## src/rtl/water_tank_refill_ctrl_if.sv

```systemverilog
// Signal bundle between the tank refill controller and its surroundings
// (level sensor, dispenser handshake, operator fault clear, valve drive).
//   master : the refill controller; samples enable/level/dispenser_busy/
//            fault_clear and drives valve, inhibit, status and debug outputs.
//   slave  : the environment side; drives the inputs and observes the outputs.
interface water_tank_refill_ctrl_if #(
  parameter int unsigned LEVEL_W = 8,
  parameter int unsigned TMO_W   = 16
);
  logic               enable;
  logic [LEVEL_W-1:0] level;
  logic               dispenser_busy;
  logic               fault_clear;
  logic               inlet_valve;
  logic               dispense_inhibit;
  logic               refill_active;
  logic               fault;
  logic [2:0]         state;
  logic [TMO_W-1:0]   fill_timer;

  modport master (
    input  enable, level, dispenser_busy, fault_clear,
    output inlet_valve, dispense_inhibit, refill_active, fault, state, fill_timer
  );

  modport slave (
    output enable, level, dispenser_busy, fault_clear,
    input  inlet_valve, dispense_inhibit, refill_active, fault, state, fill_timer
  );
endinterface

```

## src/rtl/water_tank_refill_ctrl.sv

```systemverilog
// Refill controller for the dispenser reservoir. Debounces a low-level
// reading, waits for any active dispense to finish, opens the inlet valve
// until the tank reads full, lets the reading settle with the valve closed,
// and latches FAULT if one refill keeps the valve open too long.
// Ports:
//   clk    - system clock, rising edge
//   reset  - asynchronous, active-high reset
//   bus    - master side of water_tank_refill_ctrl_if:
//            in : enable, level, dispenser_busy, fault_clear
//            out: inlet_valve, dispense_inhibit, refill_active, fault,
//                 state (debug encoding), fill_timer
module water_tank_refill_ctrl #(
  parameter int unsigned LEVEL_W       = 8,
  parameter int unsigned LOW_THRESH    = 64,
  parameter int unsigned HIGH_THRESH   = 224,
  parameter int unsigned DEBOUNCE      = 3,
  parameter int unsigned SETTLE_CYCLES = 8,
  parameter int unsigned TMO_W         = 16,
  parameter int unsigned FILL_TIMEOUT  = 5000
) (
  input  logic                      clk,
  input  logic                      reset,
  water_tank_refill_ctrl_if.master  bus
);

  localparam logic [2:0] IDLE   = 3'd0;
  localparam logic [2:0] WAIT   = 3'd1;
  localparam logic [2:0] FILL   = 3'd2;
  localparam logic [2:0] SETTLE = 3'd3;
  localparam logic [2:0] FAULT  = 3'd4;

  localparam logic [LEVEL_W-1:0] LOW_L       = LEVEL_W'(LOW_THRESH);
  localparam logic [LEVEL_W-1:0] HIGH_L      = LEVEL_W'(HIGH_THRESH);
  localparam logic [3:0]         DEB_L       = 4'(DEBOUNCE);
  localparam logic [7:0]         SETTLE_LAST = 8'(SETTLE_CYCLES - 1);
  localparam logic [TMO_W-1:0]   TMO_LAST    = TMO_W'(FILL_TIMEOUT - 1);

  logic [2:0]       state_q, state_d;
  logic [TMO_W-1:0] fill_timer_q, fill_timer_d;
  logic [3:0]       deb_q, deb_d;
  logic [7:0]       settle_q, settle_d;

  logic level_low, level_high, low_ok, timeout, settle_done;

  assign level_low   = (bus.level < LOW_L);
  assign level_high  = (bus.level >= HIGH_L);
  assign low_ok      = (deb_q == DEB_L);
  // ">=" rather than "==": a SETTLE entered on the timeout cycle resumes FILL
  // with the timer already past the last value, and must still trap.
  assign timeout     = (fill_timer_q >= TMO_LAST);
  assign settle_done = (settle_q == SETTLE_LAST);

  always_comb begin
    deb_d        = level_low ? ((deb_q == DEB_L) ? deb_q : deb_q + 4'd1) : '0;
    state_d      = state_q;
    fill_timer_d = fill_timer_q;
    settle_d     = settle_q;
    case (state_q)
      IDLE: begin
        if (bus.enable && low_ok) begin
          if (bus.dispenser_busy) begin
            state_d = WAIT;
          end else begin
            state_d      = FILL;
            fill_timer_d = '0;
          end
        end
      end
      WAIT: begin
        if (!bus.enable) begin
          state_d = IDLE;
        end else if (!bus.dispenser_busy) begin
          state_d      = FILL;
          fill_timer_d = '0;
        end
      end
      FILL: begin
        // Counts every valve-open cycle, including the one that leaves FILL.
        fill_timer_d = fill_timer_q + 1'b1;
        if (!bus.enable) begin
          state_d = IDLE;
        end else if (level_high) begin
          state_d  = SETTLE;
          settle_d = '0;
        end else if (timeout) begin
          state_d = FAULT;
        end
      end
      SETTLE: begin
        if (!bus.enable) begin
          state_d = IDLE;
        end else if (settle_done) begin
          state_d = level_high ? IDLE : FILL;
        end else begin
          settle_d = settle_q + 8'd1;
        end
      end
      FAULT: begin
        if (bus.fault_clear) begin
          state_d      = IDLE;
          fill_timer_d = '0;
        end
      end
      default: state_d = IDLE;
    endcase
  end

  always_ff @(posedge clk or posedge reset) begin
    if (reset) begin
      state_q      <= IDLE;
      fill_timer_q <= '0;
      deb_q        <= '0;
      settle_q     <= '0;
    end else begin
      state_q      <= state_d;
      fill_timer_q <= fill_timer_d;
      deb_q        <= deb_d;
      settle_q     <= settle_d;
    end
  end

  assign bus.inlet_valve      = (state_q == FILL);
  assign bus.dispense_inhibit = (state_q == WAIT) || (state_q == FILL) ||
                                (state_q == SETTLE) || (state_q == FAULT);
  assign bus.refill_active    = (state_q == WAIT) || (state_q == FILL) ||
                                (state_q == SETTLE);
  assign bus.fault            = (state_q == FAULT);
  assign bus.state            = state_q;
  assign bus.fill_timer       = fill_timer_q;

endmodule
```

## src/flat_wrapper.sv

```systemverilog
// flat-port wrapper written by rule: the top's interface ports become plain ports
module water_tank_refill_ctrl_flat 
#(
  parameter int unsigned LEVEL_W       = 8,
  parameter int unsigned LOW_THRESH    = 64,
  parameter int unsigned HIGH_THRESH   = 224,
  parameter int unsigned DEBOUNCE      = 3,
  parameter int unsigned SETTLE_CYCLES = 8,
  parameter int unsigned TMO_W         = 16,
  parameter int unsigned FILL_TIMEOUT  = 5000
)
  (clk, reset, bus_enable, bus_level, bus_dispenser_busy, bus_fault_clear, bus_inlet_valve, bus_dispense_inhibit, bus_refill_active, bus_fault, bus_state, bus_fill_timer);
  water_tank_refill_ctrl_if #(.LEVEL_W(LEVEL_W), .TMO_W(TMO_W)) bus_i ();
  input  logic clk;
  input  logic reset;
  input wire logic [$bits(bus_i.enable)-1:0] bus_enable;
  input wire logic [$bits(bus_i.level)-1:0] bus_level;
  input wire logic [$bits(bus_i.dispenser_busy)-1:0] bus_dispenser_busy;
  input wire logic [$bits(bus_i.fault_clear)-1:0] bus_fault_clear;
  output wire logic [$bits(bus_i.inlet_valve)-1:0] bus_inlet_valve;
  output wire logic [$bits(bus_i.dispense_inhibit)-1:0] bus_dispense_inhibit;
  output wire logic [$bits(bus_i.refill_active)-1:0] bus_refill_active;
  output wire logic [$bits(bus_i.fault)-1:0] bus_fault;
  output wire logic [$bits(bus_i.state)-1:0] bus_state;
  output wire logic [$bits(bus_i.fill_timer)-1:0] bus_fill_timer;
  assign bus_i.enable = bus_enable;
  assign bus_i.level = bus_level;
  assign bus_i.dispenser_busy = bus_dispenser_busy;
  assign bus_i.fault_clear = bus_fault_clear;
  assign bus_inlet_valve = bus_i.inlet_valve;
  assign bus_dispense_inhibit = bus_i.dispense_inhibit;
  assign bus_refill_active = bus_i.refill_active;
  assign bus_fault = bus_i.fault;
  assign bus_state = bus_i.state;
  assign bus_fill_timer = bus_i.fill_timer;
  water_tank_refill_ctrl #(.LEVEL_W(LEVEL_W), .LOW_THRESH(LOW_THRESH), .HIGH_THRESH(HIGH_THRESH), .DEBOUNCE(DEBOUNCE), .SETTLE_CYCLES(SETTLE_CYCLES), .TMO_W(TMO_W), .FILL_TIMEOUT(FILL_TIMEOUT)) u_core (.clk(clk), .reset(reset), .bus(bus_i));
endmodule
```

## config.mk

```make
export PLATFORM = asap7
export DESIGN_NAME = water_tank_refill_ctrl_flat
export DESIGN_NICKNAME = d
export VERILOG_FILES = /design/src/rtl/water_tank_refill_ctrl_if.sv /design/src/rtl/water_tank_refill_ctrl.sv /design/src/flat_wrapper.sv
export SDC_FILE = /design/constraint.sdc
export NUM_CORES = 1
export LEC_CHECK = 0
export ABC_AREA = 0
export BUFFER_PORTS_ARGS = -buffer_cell BUFx2_ASAP7_75t_R
export CORE_MARGIN = 1
export CORE_UTILIZATION = 40
export CORNER = BC
export CTS_CLUSTER_DIAMETER = 8
export DETAILED_ROUTE_END_ITERATION = 16
export PLACE_DENSITY = 0.64
export RECOVER_POWER = 50
export SLEW_MARGIN = 20
export SYNTH_ARGS = -nofsm -noshare
export SYNTH_HDL_FRONTEND = slang
export SYNTH_SLANG_ARGS = --single-unit
```

## constraint.sdc

```tcl
# times in ps, capacitances in fF
create_clock -name clk -period 280 [get_ports clk]
set_input_delay 28 -clock clk [delete_from_list [all_inputs] [get_ports clk]]
set_output_delay 28 -clock clk [all_outputs]
set_load 2 [all_outputs]
```

==> reports/results.env, run 1 <==
OUTCOME='complete, no violations'
INITIAL_CORE_UTIL_PCT=40.9
GRT-OVFL-TOTAL=0
NON_FILLER_INSTANCES=334
IO_PORT_BUFS=30
POST_CTS.REPAIR.SETUP_BUFFERS=0
SLEW-LIMIT-HEADROOM_PCT=40.7
CTSLONGESTPATHBUFFERS=2
FINISH.INSTANCE_AREA_SQ_UM=34.2
YS_SEQ_AREA_SHARE_PCT=40.4
CP_CAPTURE_TYPE='flop'
SEQCELLAREA_SQ_UM=11.8
NUM-FILL-CELLS=413
SYNTH.CELL_AREA_SQ_UM=29.1
FINALMAXSLEWVIOLATIONS=0
FIRST_PASS_GRT_WIRE_LENGTH_UM=857
TRITONCTS='done'
HOLDCRITPATHCLASS='in2reg'
LEAKAGEPOWER_uW=0.0165
CLOCK_TREE.ROOT_CELL='BUFx2'
PLACEMENTROWS=31
VIAS_IN_THE_FIRST_GLOBAL_ROUTE=1955
TIMING.CRITICAL_PATH.FANOUT_MAX=20
FIN_NETS=284
WORST_SKEW_PAIR.LATE_LATENCY_PS=38
PIN_COUNT=36
PERIOD_MINUS_SLACK_PS=238
MIN_PERIOD_OVER_PERIOD_PCT=84.9
GRT_START_MAX_NET_PINS=32
TRACK_USAGE_PCT=5.97
CTS.REPAIR.RESIZED=0
LAYOUT-DRIVE-GT1-SHARE_PCT=30.5
ROUTE.DETAILED.VIAS_PER_INST=6.31
PLACED_CELL_AREA_SQ_UM=33.3
TIMING.CRITICAL_PATH.REQUIRED_PS=312
WORSTPATHARRIVAL_PS=270
DRC=0
M2WIRELENGTH_UM=190
CLK_TRANSITION_REPORTED_PATHS_PS=23
CTS_INSERTED_BUFFERS=5
MULTI_INPUT_AREA_SQ_UM=14.6
PLACE_CONGESTION=0.505
PWR_DENSITY_CELL_nW_PER_UM2=21700
CRITICAL_PATH.MAX_STAGE_DELAY_PS=72
MAXCAPVIOLCOUNT=0
POSTSYNTHAREAPERCELL_SQ_UM=0.136
SYNTHESIS.YOSYS.WARNINGS=1
POSTROUTEANTENNANETS=0
M4_WIRE_LENGTH_UM=36
YOSYSUNIQUECELLTYPES=32
ROUTE.FINAL.WIRE_LENGTH_UM=515
HOLD_BUFFERS=0
PRE_ANTENNA_DRT_ITERS=3
VDD_DROP_MAX_mV=3.64
DESIGN.CORE.AREA_SQ_UM=71.0
CLOCK_SKEW_PS=3.73
DETAIL_ROUTE.ITER0.VIOLATIONS=30
REPORT.FINAL.HOLD_VIOL_COUNT=0
TOP_LAYER='M5'
ANTENNA_CELLS_INSERTED=0
FINAL.SETUP.WORST_SLACK_PS=42.2
STARTPOINT_TYPE='flop'
DPL.HPWL_UM=392
VIAS=2106
AREA_GROWTH_SYN_TO_LAYOUT_PCT=17.6
HTREE_NUM_LEVELS=2
M3_ROUTED_WIRELENGTH_UM=267
DIE_W_UM=10.5
TIMING.SETUP.CRITICAL_PATH_CLASS='reg2reg'
TRITONCTS_NUM_SINKS=31
DP.CELLS=326
MAXCLOCKFREQUENCY_GHz=4.21
PLACE_WS_PS=49.1
CRIT_PATH_FREQUENT_CELL='OR3x1'
DIE-HEIGHT_UM=10.5
TIMING.CRITICAL_PATH.CELLS='INVx4, OR3x1, AO33x2, OR3x1, AO32x1'
P_TOTAL_uW=742
WORST_SLEW_PIN_SLEW_PS=190
POST_DRT_WL_PER_CELL_UM=1.54
YS_FF_LATCH=31
DIE_FOOTPRINT_SQ_UM=111
POST_ROUTE_SETUP_TNS_PS=0
RSZ_0062_RAISED_AFTER_GLOBAL_ROUTING='no'
SLOWEST_STAGE='DFFASRHQNx1'
NETLIST_INSTANCES=214
FINAL-SETUP-VIOL-COUNT=0
[layer usage]
layer | GRT usage [%] | vias to the layer above
M7 | 0 | -
M2 | 12.5 | 1166
M4 | 1.84 | 23
M1 | - | 826
M6 | 0 | 0
M3 | 12.5 | 91
M5 | 2.26 | 0
[kinds of logic (layout without fill, tap and decap cells)]
kind of cell / after synthesis / count (layout) / share of synthesized area (%)
flip-flops: 31 / 31 / 40.4
AO/OA/AOI/OAI: 48 / 48 / 18.8
XOR/XNOR: 4 / 4 / 2.21
buffers and inverters: 42 / 70 / 9.08
other: 1 / 31 / 0.151
AND/OR/NAND/NOR: 88 / 88 / 29.4
[area by class of cell]
type / instances / share of cell area, %
Sequential cell: 31 / 34.4
Clock buffer: 7 / 2.26
Tie cell: 31 / 3.97
Inverter: 30 / 4.14
Timing Repair Buffer: 32 / 6.91
Multi-Input combinational cell: 140 / 42.8
Clock inverter: 1 / 0.213
Tap cell: 62 / 5.29
[critical path, delay by kind of cell (launching register included)]
family / cells / cell delay (ps)
AND/OR/NAND/NOR: 2 / 59
flip-flops: 1 / 72
buffers and inverters: 1 / 13
AO/OA/AOI/OAI: 2 / 82
[metrics by stage]
| stage | utilization (%) | hold slack [ps] |
|---|---|---|
| floorplan | - | 33.0 |
| global placement | 46.9 | 42.5 |
| detailed placement | 46.9 | 42.7 |
| CTS | 48.1 | 5.30 |
| global route | 48.1 | 5.54 |
| finish | 48.1 | 6.69 |
[registers in the layout (all words and copies together), names as in the netlist]
name,count
u_core.settle_q,8
u_core.bus.fill_timer,16
u_core.bus.state,3
u_core.deb_q,4
[cell usage in the layout (no fill, tap or decap), types with 7 or more instances in the layout]
cell type / count
INVx1: 27
AND2x2: 9
BUFx2: 35
AND3x1: 14
OA21x2: 12
DFFASRHQNx1: 31
NAND2x1: 9
TIEHIx1: 31
OAI21x1: 10
OR4x1: 11
NOR2x1: 7
AO21x1: 10
OA211x2: 7
OR3x1: 18
[synthesized netlist by cell type (all sizes together)]
cell type	instances	area [sq um]
AOI21	3	0.350
INV	30	1.41
OA211	7	0.816
OA31	2	0.437
AO21	10	0.875
XNOR2	1	0.160
NOR3	6	0.962
BUF	12	1.22
AO33	1	0.146
AND4	5	0.510
OA21	12	1.22
NAND2	9	0.787
NAND3	1	0.160
AND3	14	1.22
OR2	5	0.437
DFFASRHQN	31	11.8
OR4	11	1.12
NOR2	7	0.612
OR3	18	1.57
AND5	2	0.233
TIEHI	1	0.0437
AOI211	1	0.175
OAI21	10	1.17
AO32	1	0.117
XOR2	3	0.481
AND2	9	0.787
OR5	1	0.117
AO221	1	0.146
[final timing paths]
path                                            end                      from  slack (ps)  cells past startpoint
hold reg to reg            u_core.bus.fill_timer[2]  u_core.bus.fill_timer[2]          43                      1
hold / removal                  u_core.bus.state[2]           bus_fault_clear           7                      3
max in group asynchronous  u_core.bus.fill_timer[6]                     reset         214                      2
setup reg to reg           u_core.bus.fill_timer[4]       u_core.bus.state[2]          42                      5
setup / recovery           u_core.bus.fill_timer[4]       u_core.bus.state[2]          42                      5
min in group asynchronous        u_core.settle_q[5]                     reset          38                      2
[power breakdown]
part | internal, uW | switching (uW)
Clock | 65.9 | 61.0
Sequential | 180 | 64.4
Combinational | 175 | 195
Note: power is estimated with default switching activity, not from simulation.
==> run 2: changes to the inputs <==
--- a/config.mk
+++ b/config.mk
@@ -5,14 +5,14 @@
 export SDC_FILE = /design/constraint.sdc
 export NUM_CORES = 1
 export LEC_CHECK = 0
-export ABC_AREA = 0
+export ABC_AREA = 1
 export BUFFER_PORTS_ARGS = -buffer_cell BUFx2_ASAP7_75t_R
 export CORE_MARGIN = 1
 export CORE_UTILIZATION = 40
 export CORNER = BC
 export CTS_CLUSTER_DIAMETER = 8
 export DETAILED_ROUTE_END_ITERATION = 16
-export PLACE_DENSITY = 0.64
+export PLACE_DENSITY = 0.66
 export RECOVER_POWER = 50
 export SLEW_MARGIN = 20
 export SYNTH_ARGS = -nofsm -noshare
==> constraint.sdc (replaced) <==
# times in ps, capacitances in fF
create_clock -name clk -period 190 [get_ports clk]
set_input_delay 19 -clock clk [delete_from_list [all_inputs] [get_ports clk]]
set_output_delay 19 -clock clk [all_outputs]
set_load 2 [all_outputs]
==> reports/results.env, run 2 <==
WHS_PS=3.71  # -2.97 ps
IO_PORT_BUFS=30  # unchanged
DIE-HEIGHT_UM=11.2  # +6.3%
DETAIL_ROUTE.ITER0.VIOLATIONS=49  # +63%
FIRST_PASS_GRT_WIRE_LENGTH_UM=982  # +15%
PIN_COUNT=36  # unchanged
PERIOD_MINUS_SLACK_PS=188
TRITONCTS='done'
YS_FF_LATCH=31  # unchanged
GRT.M4_USAGE_PCT=2.21  # +0.37 points
WORST_SKEW_PAIR.LATE_LATENCY_PS=38  # about the same
FINAL.SETUP.WORST_SLACK_PS=1.78  # -40.4 ps
REG2REG_SETUP_SLACK_PS=6  # -36 ps
SYNTHSIMPLEGATEAREAFRAC_PCT=30.9  # +1.5 points
LAYOUT.CELLS.MOST_COMMON='INVx1'
REG2REG_FROM='u_core.bus.state[1]'
SYNTH_LARGEST_TYPE_AREA_FRACTION_PCT=34.8  # -5.6 points
NETLIST_INSTANCES=259  # +21%
TIMING.REG2REG.WORST_PATH_DEPTH=8  # +3
CTSLONGESTPATHBUFFERS=2  # unchanged
HOLDCRITPATHCLASS='in2reg'
POSTLAYOUTCOREUTIL_PCT=51.7  # +3.5 points
TIMING.SETUP.CRITICAL_PATH_CLASS='reg2out'
VIAS_IN_THE_FIRST_GLOBAL_ROUTE=2330  # +19%
POSTROUTEANTENNANETS=0  # unchanged
DESIGN.CORE.AREA_SQ_UM=81.3  # +15%
AREA_GROWTH_SYN_TO_LAYOUT_PCT=24.6
INITIAL_CORE_UTIL_PCT=41.5  # +0.53 points
WORSTPATHARRIVAL_PS=169  # -101 ps
DIE_W_UM=11.2  # +6.3%
SYNTH_COMMONEST_CELLS='48 x INVx1, 35 x NAND2x1, 31 x DFFASRHQNx1'
REPORT.FINAL.HOLD_VIOL_COUNT=0  # unchanged
SHARE_OF_THE_SYNTHESIZED_AREA_IN_COMPOUND_GATES_AO_OA_AOI_OAI_PCT=20.3  # +1.5 points
OUTCOME='complete, no violations'
BUSIEST_LAYER='M3'
MAXCAPVIOLCOUNT=0  # unchanged
PWR_DENSITY_CELL_nW_PER_UM2=37300  # +72%
VIAS=2307  # +9.5%
GRT-OVFL-TOTAL=0  # unchanged
FINAL-SETUP-VIOL-COUNT=0  # unchanged
RSZ_0062_RAISED_AFTER_GLOBAL_ROUTING='yes'
GLOBALROUTEM2UTIL_PCT=12.6  # +0.19 points
FINAL_CELL_MIX='48 x INVx1, 37 x BUFx2, 35 x NAND2x1, 31 x DFFASRHQNx1, 31 x TIEHIx1'
ROUTE.FINAL.WIRE_LENGTH_UM=569  # +10%
VDD_DROP_MAX_mV=11.7  # +220%
SYNTHESIS.YOSYS.WARNINGS=1  # unchanged
SYNTH_TOP_CELL_BY_AREA='DFFASRHQNx1'
HTREE_NUM_LEVELS=2  # unchanged
CP_CAPTURE_TYPE='primary output'
SLEW-LIMIT-HEADROOM_PCT=67.5  # +27 points
GLOBAL_ROUTE.USAGE.M3_PCT=12.8  # +0.29 points
PLACE_WS_PS=-0.102  # -49.2 ps
FIN_NETS=360  # +27%
LARGEST_REG_FLOPS=16  # unchanged
POSTSYNTHAREAPERCELL_SQ_UM=0.130  # -4.1%
TRITONCTS_NUM_SINKS=31  # unchanged
WORST_R2R_ENDPOINT='u_core.settle_q[1]'
DIE_FOOTPRINT_SQ_UM=125  # +13%
MIN_PATH_CELLS=3  # unchanged
YS_TOP_CELLS_BY_AREA='DFFASRHQNx1 35%, OAI21x1 9.3%, NAND2x1 9.1%'
FINALMAXSLEWVIOLATIONS=0  # unchanged
TIMING.CRITICAL_PATH.FANOUT_MAX=16  # -20%
POST_DRT_WL_PER_CELL_UM=1.37  # -11%
WORST_SLEW_PIN_SLEW_PS=104  # -85.6 ps
PLACE_CONGESTION=0.513  # +1.7%
YS.FLOP_TYPE='DFFASRHQNx1'
CLK_TRANSITION_REPORTED_PATHS_PS=22  # -2 ps
TIMING.CRITICAL_PATH.REQUIRED_PS=171  # -141 ps
MAXCLOCKFREQUENCY_GHz=5.31
ANTENNA_CELLS_INSERTED=0  # unchanged
DPL.HPWL_UM=449  # +15%
CLOCK_SKEW_PS=3.33  # -0.393 ps
STARTPOINT_TYPE='flop'
PLACEMENTROWS=33  # +6.5%
YS_SEQ_AREA_SHARE_PCT=34.8  # -5.6 points
YOSYSUNIQUECELLTYPES=23  # -28%
GRT_START_MAX_NET_PINS=32  # unchanged
MIN_PERIOD_OVER_PERIOD_PCT=99.1
HOLD-PATH-ENDPOINT='u_core.deb_q[0]'
PRE_ANTENNA_DRT_ITERS=4  # +1
TRACK_USAGE_PCT=6.08  # +0.11 points
POST_SYNTH_FA_HA_MAJ_AREA_FRACTION_PCT=0  # unchanged
DRC=0  # unchanged
LAYOUT-DRIVE-GT1-SHARE_PCT=31.9  # +1.4 points
CLOCK_TREE.ROOT_CELL='BUFx2'
POST_SYNTH_ARST_SHARE_PCT=100  # unchanged
SYNTH.CELL_AREA_SQ_UM=33.7  # +16%
LEAKAGEPOWER_uW=0.0232  # +40%
SYNTHXORXNORAREAFRAC_PCT=5.23  # +3.0 points
P_TOTAL_uW=1570  # +110%
WORST_HOLD_STARTPOINT='bus_level[6]'
YOSYS.CELL_COUNT.TOP_TYPE='INVx1'
CTS_INSERTED_BUFFERS=5  # unchanged
SYNTH_COMB_AREA_LEADER='simple AND/OR/NAND/NOR gates'
CRITICAL_PATH.STARTPOINT='u_core.bus.state[0]'
ROUTE.DETAILED.VIAS_PER_INST=5.57  # -12%
==> run 2: logic make-up (layout without fill, tap and decap cells) <==
kind of cell / count (synthesis) / count (layout)
and+or+nand+nor: 99 / 99
AOI/OAI and AO/OA: 61 / 61
buffers and inverters: 56 / 115
DFF: 31 / 31
xor gates and xnor gates: 11 / 11
other: 1 / 31
==> run 2: final cells by class <==
type | count | area (sq um)
tie | 31 | 1.36
sequential | 31 | 11.8
fill | 485 | 39.3
clock buffer | 8 | 0.744
tap | 66 | 1.92
multi-input combinational | 171 | 19.1
inverter | 51 | 2.33
timing repair buffer | 56 | 4.84
==> run 2: critical path, cell delays in order, from the launching register on <==
cell	delay, ps
DFFASRHQNx1	45
BUFx3	17
NAND2x2	11
NOR2x2	12
BUFx6f	17
BUFx6f	19
==> run 2: per-layer routing <==
| layer | wire (um) | up-vias | part of all wire (%) |
|---|---|---|---|
| M4 | 41 | 16 | 7.2 |
| M2 | 230 | 1259 | 40 |
| M6 | 0 | 0 | 0 |
| M5 | 15 | 0 | 2.6 |
| M1 | - | 955 | - |
| M7 | 0 | - | 0 |
| M3 | 281 | 77 | 49 |
==> run 2: how the worst max path moves through the flow <==
stage	end	cells past startpoint
3_3_place_gp	u_core.bus.fill_timer[5]	6
5_1_grt	bus_inlet_valve	4
3_5_place_dp	u_core.bus.fill_timer[5]	6
2_1_floorplan	u_core.settle_q[1]	8
6_report	bus_inlet_valve	5
4_1_cts	u_core.bus.fill_timer[15]	7
==> run 2: report_power, final <==
group / internal [uW] / total, uW / switching (uW)
Clock: 84.1 / 169 / 85.0
Sequential: 303 / 371 / 68.4
Combinational: 461 / 1030 / 568
==> run 2: stage by stage <==
stage | cell area, sq um | cells | setup TNS, ps
floorplan | 35.0 | 289 | -4.76
global placement | 40.1 | 397 | 0
detailed placement | 40.1 | 397 | -0.102
CTS | 41.1 | 407 | -17.6
global route | 42.0 | 414 | -2.27
finish | 42.0 | 414 | 0
==> run 2: repair_timing <==
item | in CTS | in global routing
resized for setup | 4 | 7
setup endpoints to repair | 7 | 23
setup buffers | 1 | 7
endpoints found under the hold margin | 1 | 0
pin swaps | 6 | 3
hold buffers | 1 | 0
==> run 3: changes to the inputs <==
--- a/config.mk
+++ b/config.mk
@@ -6,13 +6,13 @@
 export NUM_CORES = 1
 export LEC_CHECK = 0
 export ABC_AREA = 1
-export BUFFER_PORTS_ARGS = -buffer_cell BUFx2_ASAP7_75t_R
 export CORE_MARGIN = 1
 export CORE_UTILIZATION = 40
 export CORNER = BC
 export CTS_CLUSTER_DIAMETER = 8
 export DETAILED_ROUTE_END_ITERATION = 16
-export PLACE_DENSITY = 0.66
+export DONT_BUFFER_PORTS = 1
+export PLACE_DENSITY = 0.62
 export RECOVER_POWER = 50
 export SLEW_MARGIN = 20
 export SYNTH_ARGS = -nofsm -noshare
==> reports/results.env, run 3 (synthesis results as in run 2) <==
OUTCOME='complete, no violations'
POWER.SHARE.COMBINATIONAL_PCT=64.1  # -1.5 points
P_TOTAL_uW=1510  # -3.6%
TIMING.CRITICAL_PATH.CELLS='BUFx6f, NOR2x2, NAND2x2, NOR2x2, OAI21x1, NAND2x2, INVx6, OA21x2, NOR2x2'
DRC=0  # unchanged
POSTROUTEANTENNANETS=0  # unchanged
LAYOUT.CELLS.MOST_COMMON='INVx1'
CLK_TRANSITION_REPORTED_PATHS_PS=21  # about the same
PLACE_WS_PS=1.31  # +1.42 ps
WORST_SLEW_PIN_SLEW_PS=111  # +6.57 ps
ROUTE.FINAL.WIRE_LENGTH_UM=582  # +2.3%
WORST_SKEW_PAIR.LATE_LATENCY_PS=37  # about the same
VIAS=2270  # -1.6%
HOLD-PATH-ENDPOINT='u_core.deb_q[3]'
SLEW-LIMIT-HEADROOM_PCT=65.5  # -2.1 points
REG2REG_FROM='u_core.bus.state[1]'
PRE_ANTENNA_DRT_ITERS=3  # -1
PWR_DENSITY_CELL_nW_PER_UM2=37000  # -0.82%
REPORT.FINAL.HOLD_VIOL_COUNT=0  # unchanged
FINAL-SETUP-VIOL-COUNT=0  # unchanged
INITIAL_CORE_UTIL_PCT=41.5  # unchanged
DIE-HEIGHT_UM=11.2  # unchanged
TRITONCTS_NUM_SINKS=31  # unchanged
LAYOUT-DRIVE-GT1-SHARE_PCT=29.3  # -2.6 points
CRITICAL_PATH.MAX_STAGE_DELAY_PS=44  # about the same
WHS_PS=2.82  # -0.889 ps
PWR-SHARE-SEQ_PCT=24.8  # +1.1 points
AREA_GROWTH_SYN_TO_LAYOUT_PCT=21.1
MAXCAPVIOLCOUNT=0  # unchanged
CTS_INSERTED_BUFFERS=5  # unchanged
WORST_HOLD_STARTPOINT='bus_level[7]'
VIAS_IN_THE_FIRST_GLOBAL_ROUTE=2080  # -11%
TRACK_USAGE_PCT=5.89  # -0.19 points
LARGEST_DELAY_SHARE_FAMILY_WORST_PATH='simple AND/OR/NAND/NOR gates'
FINALMAXSLEWVIOLATIONS=0  # unchanged
FINAL_CELL_MIX='48 x INVx1, 35 x NAND2x1, 31 x DFFASRHQNx1, 31 x TIEHIx1, 29 x BUFx3'
PLACEMENTROWS=33  # unchanged
CTSLONGESTPATHBUFFERS=2  # unchanged
LARGEST_REG_FLOPS=16  # unchanged
CLOCK_TREE.ROOT_CELL='BUFx2'
PERIOD_MINUS_SLACK_PS=186  # -2.45 ps
ANTENNA_CELLS_INSERTED=0  # unchanged
CP_CAPTURE_TYPE='flop'
MIN_PATH_CELLS=3  # unchanged
TIMING.SETUP.CRITICAL_PATH_CLASS='reg2reg'
TRITONCTS='done'
POWER.SWITCHING_uW=718  # -0.42%
HOLDCRITPATHCLASS='in2reg'
VDD_DROP_MAX_mV=11.4  # -2.6%
P_INT_uW=795  # -6.3%
IO_PORT_BUFS=0  # -100%
CRIT_PATH_FREQUENT_CELL='NOR2x2'
POST_DRT_WL_PER_CELL_UM=1.47  # +6.7%
DESIGN.CORE.AREA_SQ_UM=81.3  # unchanged
POSTLAYOUTCOREUTIL_PCT=50.2  # -1.4 points
GRT_START_MAX_NET_PINS=32  # unchanged
GRT-OVFL-TOTAL=0  # unchanged
FIRST_PASS_GRT_WIRE_LENGTH_UM=950  # -3.3%
PLACE_CONGESTION=0.528  # +2.8%
DETAIL_ROUTE.ITER0.VIOLATIONS=53  # +8.2%
LEAKAGEPOWER_uW=0.0224  # -3.4%
REG2REG_SETUP_SLACK_PS=4  # -2 ps
WORST_R2R_ENDPOINT='u_core.settle_q[1]'
PIN_COUNT=36  # unchanged
TIMING.CRITICAL_PATH.DEPTH=9  # +4
SW_FRAC_OF_TOTAL_PCT=47.5  # +1.5 points
SLOWEST_STAGE='DFFASRHQNx1'
TIMING.CRITICAL_PATH.BUF_INV=2  # -1
MIN_PERIOD_OVER_PERIOD_PCT=97.8  # -1.3 points
ROUTE.DETAILED.VIAS_PER_INST=5.72  # +2.6%
DIE_W_UM=11.2  # unchanged
MAXCLOCKFREQUENCY_GHz=5.38  # +1.3%
CLOCK_SKEW_PS=3.24  # -0.0904 ps
TIMING.REG2REG.WORST_PATH_DEPTH=9  # +1
RSZ_0062_RAISED_AFTER_GLOBAL_ROUTING='yes'
DPL.HPWL_UM=435  # -3.2%
HTREE_NUM_LEVELS=2  # unchanged
POWER_FRAC_CLOCK_PCT=11.1  # +0.3 points
TIMING.CRITICAL_PATH.REQUIRED_PS=214  # +43 ps
FIN_NETS=343  # -4.7%
DIE_FOOTPRINT_SQ_UM=125  # unchanged
TIMING.CRITICAL_PATH.FANOUT_MAX=8  # -8
STARTPOINT_TYPE='flop'
WORSTPATHARRIVAL_PS=210  # +40 ps
FINAL.SETUP.WORST_SLACK_PS=4.23  # +2.45 ps
[run 3: cell types whose count changed in the layout (fill, tap and decap cells not counted)]
cell	previous run	this run
BUFx2	37	14
BUFx3	19	29
BUFx6f	6	3
NOR2x1	20	18
NOR2x2	4	6
AND2x2	10	11
AND2x4	1	0
BUFx4f	1	0
NOR3x1	6	5
NOR3x2	0	1
[run 3: worst max path at each step]
stage	slack, ps	to	start
after global placement	3	u_core.settle_q[1]	u_core.settle_q[0]
after global routing	-1	u_core.settle_q[1]	u_core.bus.state[1]
after floorplan	-5	u_core.settle_q[1]	u_core.bus.state[0]
after CTS	0.7	u_core.bus.fill_timer[5]	u_core.bus.state[0]
after detailed placement	1	u_core.settle_q[1]	u_core.settle_q[0]
final	4	u_core.settle_q[1]	u_core.bus.state[1]
[run 3: cell type report]
type / count / area, sq um
Clock buffer: 8 / 0.744
Sequential cell: 31 / 11.8
Tap cell: 66 / 1.92
Timing Repair Buffer: 39 / 3.48
Fill cell: 447 / 40.5
Multi-Input combinational cell: 171 / 19.3
Tie cell: 31 / 1.36
Inverter: 51 / 2.33
[run 3: through the flow]
step	setup TNS, ps	area [sq um]	instances
6_report	0	40.9	397
5_1_grt	-1.16	40.9	397
4_1_cts	0	39.4	383
3_5_place_dp	0	38.2	369
3_3_place_gp	0	38.2	369
2_1_floorplan	-4.76	35.0	289
[run 3: worst register-to-register path, delay by kind of cell, from the launching register on]
kind,cells,stage delay [ps]
buffers and inverters,2,30
AND/OR/NAND/NOR,5,63
flip-flops,1,44
AO/OA/AOI/OAI,2,36
[run 3: power by group through the flow]
stage | Combinational, uW | Clock, uW | Sequential (uW)
floorplan | 739 | 0 | 401
global placement | 868 | 0 | 381
detailed placement | 875 | 0 | 381
CTS | 884 | 171 | 379
global route | 1020 | 178 | 381
finish | 970 | 168 | 376
[run 3: timing repair]
action / CTS / global route
gates resized for setup: 1 / 2
setup buffers: 0 / 14
pin swaps: 0 / 4
endpoints found under the hold margin: 35 / 0
setup endpoints to repair: 1 / 19
hold buffers: 6 / 0
[run 3: per-layer routing]
| layer | GRT usage [%] | share of wire (%) | routed length [um] |
|---|---|---|---|
| M2 | 13.2 | 40 | 232 |
| M5 | 1.31 | 2.1 | 12 |
| M7 | 0 | 0 | 0 |
| M4 | 2.40 | 8.8 | 51 |
| M6 | 0 | 0 | 0 |
| M3 | 11.8 | 49 | 286 |
